[config.mk]
export PLATFORM = asap7
export DESIGN_NAME = pulse_train
export DESIGN_NICKNAME = d
export VERILOG_FILES = /design/src/rtl/pulse_train.sv
export SDC_FILE = /design/constraint.sdc
export NUM_CORES = 1
export LEC_CHECK = 0
export BUFFER_PORTS_ARGS = -buffer_cell BUFx3_ASAP7_75t_R
export CORE_ASPECT_RATIO = 1.25
export CORE_MARGIN = 1.2
export CORE_UTILIZATION = 36
export CORNER = TC
export CTS_CLUSTER_SIZE = 20
export DETAILED_ROUTE_END_ITERATION = 16
export SYNTH_ARGS = -nofsm -noshare
export SYNTH_HDL_FRONTEND = slang
export SYNTH_SLANG_ARGS = --single-unit
[constraint.sdc]
# times in ps, capacitances in fF
create_clock -name clk -period 2360 [get_ports clk]
set_clock_uncertainty 20 [all_clocks]
set_input_delay 472 -clock clk [delete_from_list [all_inputs] [get_ports clk]]
set_output_delay 472 -clock clk [all_outputs]
set_load 2 [all_outputs]
[src/rtl/pulse_train.sv]
// rtl/pulse_train.sv - multi-channel pulse train generator with per-channel shadowed settings
// Optional PULSE_TRAIN_RETRIGGER_EN: start while busy restarts the train with fresh settings.
module pulse_train #(
    parameter int CHANNELS   = 4,
    parameter int WIDTH_BITS = 16,
    parameter int COUNT_BITS = 8
) (
    input  logic                  clk,
    input  logic                  rst,
    input  logic [CHANNELS-1:0]   start,
    input  logic [CHANNELS-1:0]   stop,
    input  logic [WIDTH_BITS-1:0] width,
    input  logic [WIDTH_BITS-1:0] period,
    input  logic [COUNT_BITS-1:0] n_pulses,
    output logic [CHANNELS-1:0]   pulse,
    output logic [CHANNELS-1:0]   busy,
    output logic [CHANNELS-1:0]   done
);

    typedef enum logic [1:0] {S_IDLE, S_HIGH, S_LOW} state_t;

    localparam logic [WIDTH_BITS-1:0] W_ONE = WIDTH_BITS'(1);
    localparam logic [COUNT_BITS-1:0] C_ONE = COUNT_BITS'(1);

    // Low time is stored directly as P-W so the widest W never needs P=W+1 in WIDTH_BITS.
    logic [WIDTH_BITS-1:0] w_cap;
    logic [WIDTH_BITS-1:0] lo_cap;

    always_comb begin
        w_cap  = (width == '0) ? W_ONE : width;
        lo_cap = (period > w_cap) ? (period - w_cap) : W_ONE;
    end

    for (genvar gi = 0; gi < CHANNELS; gi++) begin : g_ch
        state_t                state;
        state_t                state_nxt;
        logic [WIDTH_BITS-1:0] phase;
        logic [WIDTH_BITS-1:0] w_sh;
        logic [WIDTH_BITS-1:0] lo_sh;
        logic [COUNT_BITS-1:0] cnt;
        logic [COUNT_BITS-1:0] n_sh;
        logic                  load;
        logic                  phase_end;
        logic                  last;
        logic                  pulse_d, busy_d, done_d;
        logic                  pulse_q, busy_q, done_q;

`ifdef PULSE_TRAIN_RETRIGGER_EN
        assign load = start[gi] && !stop[gi];
`else
        assign load = start[gi] && !stop[gi] && (state == S_IDLE);
`endif

        assign phase_end = (state == S_HIGH) ? (phase == w_sh - W_ONE)
                                             : (phase == lo_sh - W_ONE);
        assign last      = (n_sh != '0) && (cnt == n_sh - C_ONE);

        always_ff @(posedge clk or posedge rst) begin
            if (rst) begin
                state   <= S_IDLE;
                phase   <= '0;
                cnt     <= '0;
                w_sh    <= '0;
                lo_sh   <= '0;
                n_sh    <= '0;
                pulse_q <= 1'b0;
                busy_q  <= 1'b0;
                done_q  <= 1'b0;
            end else begin
                state   <= state_nxt;
                pulse_q <= pulse_d;
                busy_q  <= busy_d;
                done_q  <= done_d;
                if (load || (state_nxt != state)) begin
                    phase <= '0;
                end else if (state != S_IDLE) begin
                    phase <= phase + W_ONE;
                end
                if (load) begin
                    w_sh  <= w_cap;
                    lo_sh <= lo_cap;
                    n_sh  <= n_pulses;
                    cnt   <= '0;
                end else if ((state == S_HIGH) && phase_end && (n_sh != '0)) begin
                    cnt <= cnt + C_ONE;
                end
            end
        end

        always_comb begin
            state_nxt = state;
            if (stop[gi] && (state != S_IDLE)) begin
                state_nxt = S_IDLE;
            end else if (load) begin
                state_nxt = S_HIGH;
            end else begin
                case (state)
                    S_HIGH:  if (phase_end) state_nxt = last ? S_IDLE : S_LOW;
                    S_LOW:   if (phase_end) state_nxt = S_HIGH;
                    default: state_nxt = state;
                endcase
            end
        end

        // Outputs are decoded from the next state and registered, so pins see clean flops.
        always_comb begin
            pulse_d = (state_nxt == S_HIGH);
            busy_d  = (state_nxt != S_IDLE);
            done_d  = (state == S_HIGH) && phase_end && last && !stop[gi] && !load;
        end

        assign pulse[gi] = pulse_q;
        assign busy[gi]  = busy_q;
        assign done[gi]  = done_q;
    end

endmodule

==> results of run 1 <==
-- Yosys cell counts (all sizes together) (14+ instances only) --
library cell	n
AOI21	38
OR2	67
AO21	117
OR3	82
XNOR2	112
OA211	38
OAI21	30
BUF	102
XOR2	65
AOI211	16
OA21	169
AND4	49
DFFASRHQN	276
OR4	33
AND5	24
NOR2	80
NOR3	15
AND2	85
AO22	14
INV	142
NAND2	179
AND3	183
-- cells by family after synthesis --
kind of cell / after synthesis / synth area share [%]
AO/OA/AOI/OAI: 467 / 18.68
other: 1 / 0.01586
adder cells (fa/ha/maj): 11 / 0.5498
buffers and inverters: 244 / 5.255
flip-flops: 276 / 37.94
XOR/XNOR: 177 / 10.30
AND/OR/NAND/NOR: 811 / 27.26
-- routing by layer --
metal,vias to the layer above,GRT usage (%),wire length [um]
M1,7149,-,-
M2,11268,18.74,2413
M3,827,20.31,3735
M4,89,1.385,426
M5,0,1.111,103
M6,0,0,0
M7,-,0,0
-- final cells by class --
cell class                 count  area (um^2)
clock buffer                  27        6.809
clock inverter                 2       0.1604
fill                        3703        459.7
inverter                     142        6.371
multi-input combinational   1466        156.6
sequential                   276        104.6
tap                          228        6.648
tie                          276        12.07
timing repair buffer          74        6.590
-- path summary, 6_finish.rpt --
path | from | slack, ps | endpoint
worst max-delay path | width[3] | 1419 | g_ch[3].lo_sh[0]$_DFFE_PP0P_
worst min-delay path | g_ch[1].cnt[3]$_DFFE_PP0P_ | 47 | g_ch[1].cnt[3]$_DFFE_PP0P_
worst max register to register | g_ch[0].state[0]$_DFF_PP0_ | 1599 | g_ch[0].phase[3]$_DFFE_PP0P_
worst min register to register | g_ch[1].cnt[3]$_DFFE_PP0P_ | 47 | g_ch[1].cnt[3]$_DFFE_PP0P_
max in group asynchronous | rst | 1634 | g_ch[3].cnt[6]$_DFFE_PP0P_
min in group asynchronous | rst | 373 | g_ch[1].phase[13]$_DFFE_PP0P_
-- sequential cells by signal (all words and copies together) (netlist names) --
signal / cells
g_ch.done_q: 4
g_ch.state: 8
g_ch.n_sh: 32
g_ch.lo_sh: 64
g_ch.w_sh: 64
g_ch.cnt: 32
g_ch.pulse_q: 4
g_ch.busy_q: 4
g_ch.phase: 64
-- through the flow --
| stage | total power [mW] | util [%] | instance area [um^2] | std cells | worst slack [ps] |
|---|---|---|---|---|---|
| floorplan | 0.3396 | - | 287.8 | 2262 | 1105 |
| global placement | 0.3647 | 38.56 | 292.9 | 2462 | 1340 |
| detailed placement | 0.3664 | 38.56 | 292.9 | 2462 | 1336 |
| CTS | 0.4770 | 39.48 | 299.9 | 2491 | 1427 |
| global route | 0.4918 | 39.48 | 299.9 | 2491 | 1405 |
| finish | 0.4764 | 39.48 | 299.9 | 2491 | 1419 |
-- critical path, stage by stage --
cell and delay [ps]:
BUFx3 21, OR4x1 38, OR5x1 51, OA21x2 39, NOR2x1 19, FAx1 26
AO21x1 31, AO221x1 37, AO222x2 43, AND2x2 25, AOI211x1 25, AOI21x1 62
NAND2x1 50, OA21x2 33
-- power breakdown --
part / switching (mW) / internal (mW) / leakage, nW
Clock: 0.0506 / 0.0601 / 10.6
Combinational: 0.0930 / 0.103 / 153
Sequential: 0.0301 / 0.139 / 45.5
==> flow_summary.yaml, run 1 <==
status:
  status: "finished, final reports clean"
route:
  drtPass1Iterations: 4
  viasPerCell: 7.761
  wl_per_cell_um: 2.681
  wirelength_um: 6678
  drc: 0
  ant_nets: 0
  via_count: 19333
  drt_iter0_markers: 439
power_and_ir_drop:
  cellLeakagePower_nw: 209.0
  cellPowerDensity_nw_per_um2: 1589
  ir_worst_vdd_uv: 612.2
timing:
  hold_violations: 0
  setup_violations: 0
  relSlewSlack_pct: 1.583
  hold_ws_ps: 46.74
  slew_viol_final: 0
  fin_crit_ps: 940.6
  tightestPinTransition_ps: 314.9
  setup_tns_ps: 0
  rsz0062_at_grt: "no"
  finalCritPeriodShare_pct: 39.85
  clock.fmax_mhz: 1063
worst_setup_path:
  worstPathArrival_ps: 984
  cp-start-kind: "input pin"
  required_ps: 2404
  crit_type: "input pin to flop"
  reg2reg_depth: 10
  worstPathMaxFanout: 26
  worstSetupEndpointType: "flop"
run:
  cap_violations: 0
layout:
  area_growth_pct: 8.744
  drive_gt1_share_pct: 30.18
  layout_common_cells: "276 x DFFASRHQNx1, 276 x TIEHIx1, 179 x NAND2x1, 178 x AND3x1, 169 x OA21x2"
  insertedDiodeCount: 0
  nets: 2305
synth:
  synth_area_leader_cell: "DFFASRHQNx1"
  netlist_area_um2: 275.8
  yosysWarnings: 1
  avgSynthCellArea_um2: 0.1388
  synth_top_area_share_pct: 37.94
  synth_cell_types: 48
  synthTopCellsByArea: "DFFASRHQNx1 38%, XNOR2x2 6.5%, OA21x2 6.3%"
  ys_ff_latch: 276
  synthCells: 1987
  synth-async-reset-ratio_pct: 100.0
  seq_area_frac_synth_pct: 37.94
  synthFlopType: "DFFASRHQNx1"
hold_path:
  hold_path_class: "flop to flop"
  min_path_cells: 1
grt:
  grt_pass1_vias: 17519
  grt_pass1_wl_um: 9990
  overflow: 0
  grt_start_max_net_pins: 118
  grt_use_total_pct: 8.662
clock_network:
  cts_setup_buffers: 0
  clkSinkCount: 276
  htreeDepth: 1
  cts_tree: "done"
  cts_buffer_depth: 3
  clk_latency_ps: 92
  clkTransAtPathRegs_ps: 19
  postCtsHoldBufs: 0
  root_buffer: "BUFx8"
  cts-buffers-inserted: 18
  cts_resized: 0
floorplanning:
  start_util_pct: 36.31
  core_um2: 759.6
  die-area_um2: 905.5
  die_x_um: 27.16
  rows: 114
  die_y_um: 33.34
  ios: 62
place:
  io_buffers: 61
  gp_congestion: 0.5748
  hpwlAfterDp_um: 5079
Note: power is estimated with default switching activity, not from simulation.
==> inputs of run 2 (changes only) <==
==> constraint.sdc (replaced) <==
# times in ps, capacitances in fF
create_clock -name clk -period 810 [get_ports clk]
set_clock_uncertainty 20 [all_clocks]
set_input_delay 162 -clock clk [delete_from_list [all_inputs] [get_ports clk]]
set_output_delay 162 -clock clk [all_outputs]
set_load 2 [all_outputs]
==> run 2 against run 1 <==
Setup slack got worse by 1300 ps. Cell area is 0.39% higher. Critical path type is now flop to flop. Hold slack got worse by 0.47 ps. First-iteration DRC count down 6.4%. Highest routed layer unchanged. Largest power group unchanged. Flip-flop and latch count unchanged. Register-to-register slack worse by 1400 ps. Sequential share of layout area shrank 0.14 points.
==> flow_summary.yaml, run 2 (same netlist as run 1, synthesis figures left out) <==
power_and_ir_drop:
  cellLeakagePower_nw: 210.8
  finalPower_mw: 1.391
  ir_worst_vdd_uv: 1465
  cellPowerDensity_nw_per_um2: 4619
timing:
  clock.fmax_mhz: 1528
  fin_crit_ps: 654.5
  finalCritPeriodShare_pct: 80.80
  hold_violations: 0
  setup_tns_ps: 0
  relSlewSlack_pct: 24.07
  setup_violations: 0
  tightestPinTransition_ps: 243.0
  slew_viol_final: 0
  rsz0062_at_grt: "no"
  hold_ws_ps: 46.27
floorplanning:
  die_y_um: 33.34
  die_x_um: 27.16
  die-area_um2: 905.5
  rows: 114
  core_um2: 759.6
  ios: 62
  start_util_pct: 36.31
layout:
  postLayoutCellArea_um2: 301.1
  multi_input_area_um2: 156.6
  top_regs: "g_ch.lo_sh x64, g_ch.phase x64, g_ch.w_sh x64"
  seq_area_um2: 104.6
  drive_gt1_share_pct: 30.49
  fillers: 3781
  fin_util_pct: 39.63
  area_growth_pct: 9.167
  layout_common_cells: "276 x DFFASRHQNx1, 276 x TIEHIx1, 179 x NAND2x1, 178 x AND3x1, 169 x OA21x2"
  insertedDiodeCount: 0
  nets: 2314
place:
  io_buffers: 61
  gp_congestion: 0.5724
  post_dp_cell_area_um2: 293.7
  hpwlAfterDp_um: 5074
worst_setup_path:
  worstSetupEndpointType: "flop"
  worstPathMaxFanout: 16
  reg2reg_depth: 10
  r2r-start: "g_ch[0].state[1]$_DFF_PP0_"
  worstPathArrival_ps: 704
  required_ps: 860
  crit_type: "flop to flop"
  cp-start-kind: "flop"
  timing.rr.end: "g_ch[0].phase[9]$_DFFE_PP0P_"
  r2r_setup_slack_ps: 156
  crit_path_start: "g_ch[0].state[1]$_DFF_PP0_"
clock_network:
  postCtsHoldBufs: 0
  cts_tree: "done"
  cts-buffers-inserted: 18
  cts_buffer_depth: 3
  root_buffer: "BUFx8"
  clk_latency_ps: 91
  clkTransAtPathRegs_ps: 17
  cts_resized: 0
  htreeDepth: 1
  cts_setup_buffers: 0
  clkSinkCount: 276
route:
  drc: 0
  drtPass1Iterations: 4
  drt_iter0_markers: 411
  wirelength_um: 6627
  ant_nets: 0
  viasPerCell: 7.792
  via_count: 19489
  wl_per_cell_um: 2.650
hold_path:
  hold_path_class: "flop to flop"
  min-delay-start: "g_ch[1].cnt[3]$_DFFE_PP0P_"
  worstHoldEndpoint: "g_ch[1].cnt[3]$_DFFE_PP0P_"
  min_path_cells: 1
grt:
  grt_pass1_wl_um: 10020
  grt_start_max_net_pins: 119
  overflow: 0
  grt_pass1_vias: 17603
  grt_use_total_pct: 8.676
status:
  status: "finished, final reports clean"
run:
  cap_violations: 0
## run 2: cell type report
cell class	count	area share, %
clock buffer	28	2.252
tap	228	2.208
multi-input combinational	1466	52.02
inverter	142	2.136
sequential	276	34.75
timing repair buffer	83	2.567
tie	276	4.010
clock inverter	2	0.05327
## run 2: stage by stage
stage	std cells	setup slack [ps]
after global placement	2470	104.5
after floorplan	2262	150.1
after detailed placement	2470	98.30
after CTS	2500	155.5
final	2501	155.5
after global routing	2501	138.1
## run 2: critical path, cell delays in order, from the launching register on
cell         delay [ps]
DFFASRHQNx1         110
INVx3                47
OA211x2              45
OA222x2              60
AND5x1               51
XNOR2x2              39
OA211x2              38
AND5x2               41
OA211x2              49
AOI211x1             75
AND3x1               47
## run 2: layer usage
layer,part of all wire (%),wire (um),vias to the layer above,GRT usage [%]
M1,-,-,7168,-
M2,36,2360,11394,18.75
M3,55,3638,832,19.88
M4,7.2,479,95,1.597
M5,2.2,149,0,1.536
M6,0,0,0,0
M7,0,0,-,0
## run 2: worst max-delay path by stage
stage                                               end  slack, ps  cells past startpoint
after floorplan           g_ch[2].lo_sh[14]$_DFFE_PP0P_        150                     15
after global placement     g_ch[2].lo_sh[0]$_DFFE_PP0P_        104                     14
after detailed placement   g_ch[3].lo_sh[0]$_DFFE_PP0P_         98                     14
after CTS                  g_ch[0].phase[9]$_DFFE_PP0P_        155                     10
after global routing       g_ch[0].phase[9]$_DFFE_PP0P_        138                     10
final                      g_ch[0].phase[9]$_DFFE_PP0P_        156                     10
## run 2: power breakdown
| group | switching (mW) | internal (mW) |
|---|---|---|
| registers | 0.0802 | 0.406 |
| logic | 0.279 | 0.303 |
| clock network | 0.149 | 0.173 |
| total | 0.508 | 0.882 |
==> inputs of run 3 (changes only) <==
==> constraint.sdc (replaced) <==
# times in ps, capacitances in fF
create_clock -name clk -period 640 [get_ports clk]
set_clock_uncertainty 20 [all_clocks]
set_input_delay 128 -clock clk [delete_from_list [all_inputs] [get_ports clk]]
set_output_delay 128 -clock clk [all_outputs]
set_load 2 [all_outputs]
==> run 3 against run 2 <==
Combinational power rose by 28%. Die area is the same. Cell area rose by 0.80%. First-iteration DRC count grew 12%. Non-clock buffer count grew 26.
==> flow_summary.yaml, run 3 (same netlist as run 1, synthesis figures left out) <==
floorplanning:
  die_x_um: 27.16
  die-area_um2: 905.5
  core_um2: 759.6
  die_y_um: 33.34
  ios: 62
  start_util_pct: 36.31
  rows: 114
power_and_ir_drop:
  finalPower_mw: 1.744
  comb_power_share_pct: 42.7
  switching_share_pct: 36.57
  ir_worst_vdd_uv: 2123
  power_frac_seq_pct: 34.9
  cellPowerDensity_nw_per_um2: 5747
  p_switching_mw: 0.6377
  internal_power_mw: 1.106
  clkPwrFrac_pct: 22.4
  cellLeakagePower_nw: 214.0
route:
  drt_iter0_markers: 461
  viasPerCell: 7.733
  wl_m3_um: 3627
  ant_nets: 0
  route.m4.wl_um: 431
  drc: 0
  drtPass1Iterations: 4
  via_count: 19511
  wirelength_um: 6621
  drt-m2-wl_um: 2397
  wl_per_cell_um: 2.624
layout:
  postLayoutCellArea_um2: 303.5
  nets: 2340
  top_regs: "g_ch.lo_sh x64, g_ch.phase x64, g_ch.w_sh x64"
  drive_gt1_share_pct: 31.15
  insertedDiodeCount: 0
  area_growth_pct: 10.04
  layout_common_cells: "276 x DFFASRHQNx1, 276 x TIEHIx1, 179 x NAND2x1, 178 x AND3x1, 169 x OA21x2"
timing:
  hold_violations: 0
  rsz0062_at_grt: "no"
  setup_violations: 0
  clock.fmax_mhz: 1622
  relSlewSlack_pct: 31.32
  slew_viol_final: 0
  hold_ws_ps: 26.45
  fin_crit_ps: 616.4
  setup_tns_ps: 0
  tightestPinTransition_ps: 219.8
  finalCritPeriodShare_pct: 96.31
place:
  io_buffers: 61
  hpwlAfterDp_um: 5080
  gp_congestion: 0.5933
  post_dp_cell_area_um2: 296.4
worst_setup_path:
  r2r_setup_slack_ps: 24
  crit_type: "flop to flop"
  worstPathMaxFanout: 16
  worstPathArrival_ps: 665
  timing.rr.end: "g_ch[0].phase[3]$_DFFE_PP0P_"
  cp-start-kind: "flop"
  r2r-start: "g_ch[0].state[1]$_DFF_PP0_"
  reg2reg_depth: 10
  required_ps: 688
  worstSetupEndpointType: "flop"
clock_network:
  clkSinkCount: 276
  clk_latency_ps: 92
  postCtsHoldBufs: 0
  cts_setup_buffers: 0
  cts_tree: "done"
  htreeDepth: 1
  clkTransAtPathRegs_ps: 15
  cts-buffers-inserted: 18
  root_buffer: "BUFx8"
  cts_resized: 0
  cts_buffer_depth: 3
run:
  cap_violations: 0
hold_path:
  hold_path_class: "input pin to async pin"
status:
  status: "finished, final reports clean"
grt:
  overflow: 0
  grt_start_max_net_pins: 133
  grt_pass1_vias: 17400
  grt_pass1_wl_um: 9887
  grt_use_total_pct: 8.561
-- run 3: cell types whose count changed in the layout (fill, tap and decap cells not counted), sizes merged --
cell     previous run  this run
BUF               111       132
CKINVDC             0         1
-- run 3: power by group through the flow --
stage	clock network [mW]	registers [mW]	logic (mW)
global route	0.410	0.614	0.776
finish	0.391	0.609	0.745
global placement	0	0.618	0.731
detailed placement	0	0.617	0.739
CTS	0.395	0.609	0.741
floorplan	0	0.592	0.658
-- run 3: through the flow --
stage | setup slack, ps | instances | utilization [%]
floorplan | 14.09 | 2262 | -
global placement | 3.291 | 2496 | 39.02
detailed placement | 2.901 | 2496 | 39.02
CTS | 26.66 | 2522 | 39.89
global route | 8.557 | 2523 | 39.95
finish | 23.60 | 2523 | 39.95
-- run 3: layout make-up --
type / count / area, um^2
Fill cell: 3689 / 456.1
Sequential cell: 276 / 104.6
Multi-Input combinational cell: 1466 / 156.6
Timing Repair Buffer: 109 / 10.41
Tie cell: 276 / 12.07
Clock buffer: 23 / 6.182
Inverter: 142 / 6.430
Clock inverter: 3 / 0.4811
Tap cell: 228 / 6.648
-- run 3: worst max path at each step --
stage | end | slack [ps] | start
after floorplan | g_ch[2].lo_sh[14]$_DFFE_PP0P_ | 14 | width[8]
after global placement | g_ch[3].lo_sh[14]$_DFFE_PP0P_ | 3 | width[9]
after detailed placement | g_ch[3].lo_sh[14]$_DFFE_PP0P_ | 3 | width[9]
after CTS | g_ch[0].phase[3]$_DFFE_PP0P_ | 27 | g_ch[0].state[1]$_DFF_PP0_
after global routing | g_ch[0].phase[10]$_DFFE_PP0P_ | 9 | g_ch[0].state[1]$_DFF_PP0_
final | g_ch[0].phase[3]$_DFFE_PP0P_ | 24 | g_ch[0].state[1]$_DFF_PP0_
-- run 3: critical path, cell delays in order (launching register included) --
cell and delay, ps:
DFFASRHQNx1 71, BUFx3 40, AND4x1 47, OA222x2 61
AND5x1 52, XNOR2x2 40, OA211x2 38, AND5x2 41
OA211x2 49, AOI211x1 75, AND3x1 47
-- run 3: layer usage --
layer | up-vias | part of all wire (%) | global-route usage [%]
M7 | - | 0 | 0
M4 | 97 | 6.5 | 1.173
M2 | 11348 | 36 | 18.97
M3 | 849 | 55 | 19.46
M5 | 0 | 2.5 | 1.636
M1 | 7217 | - | -
M6 | 0 | 0 | 0
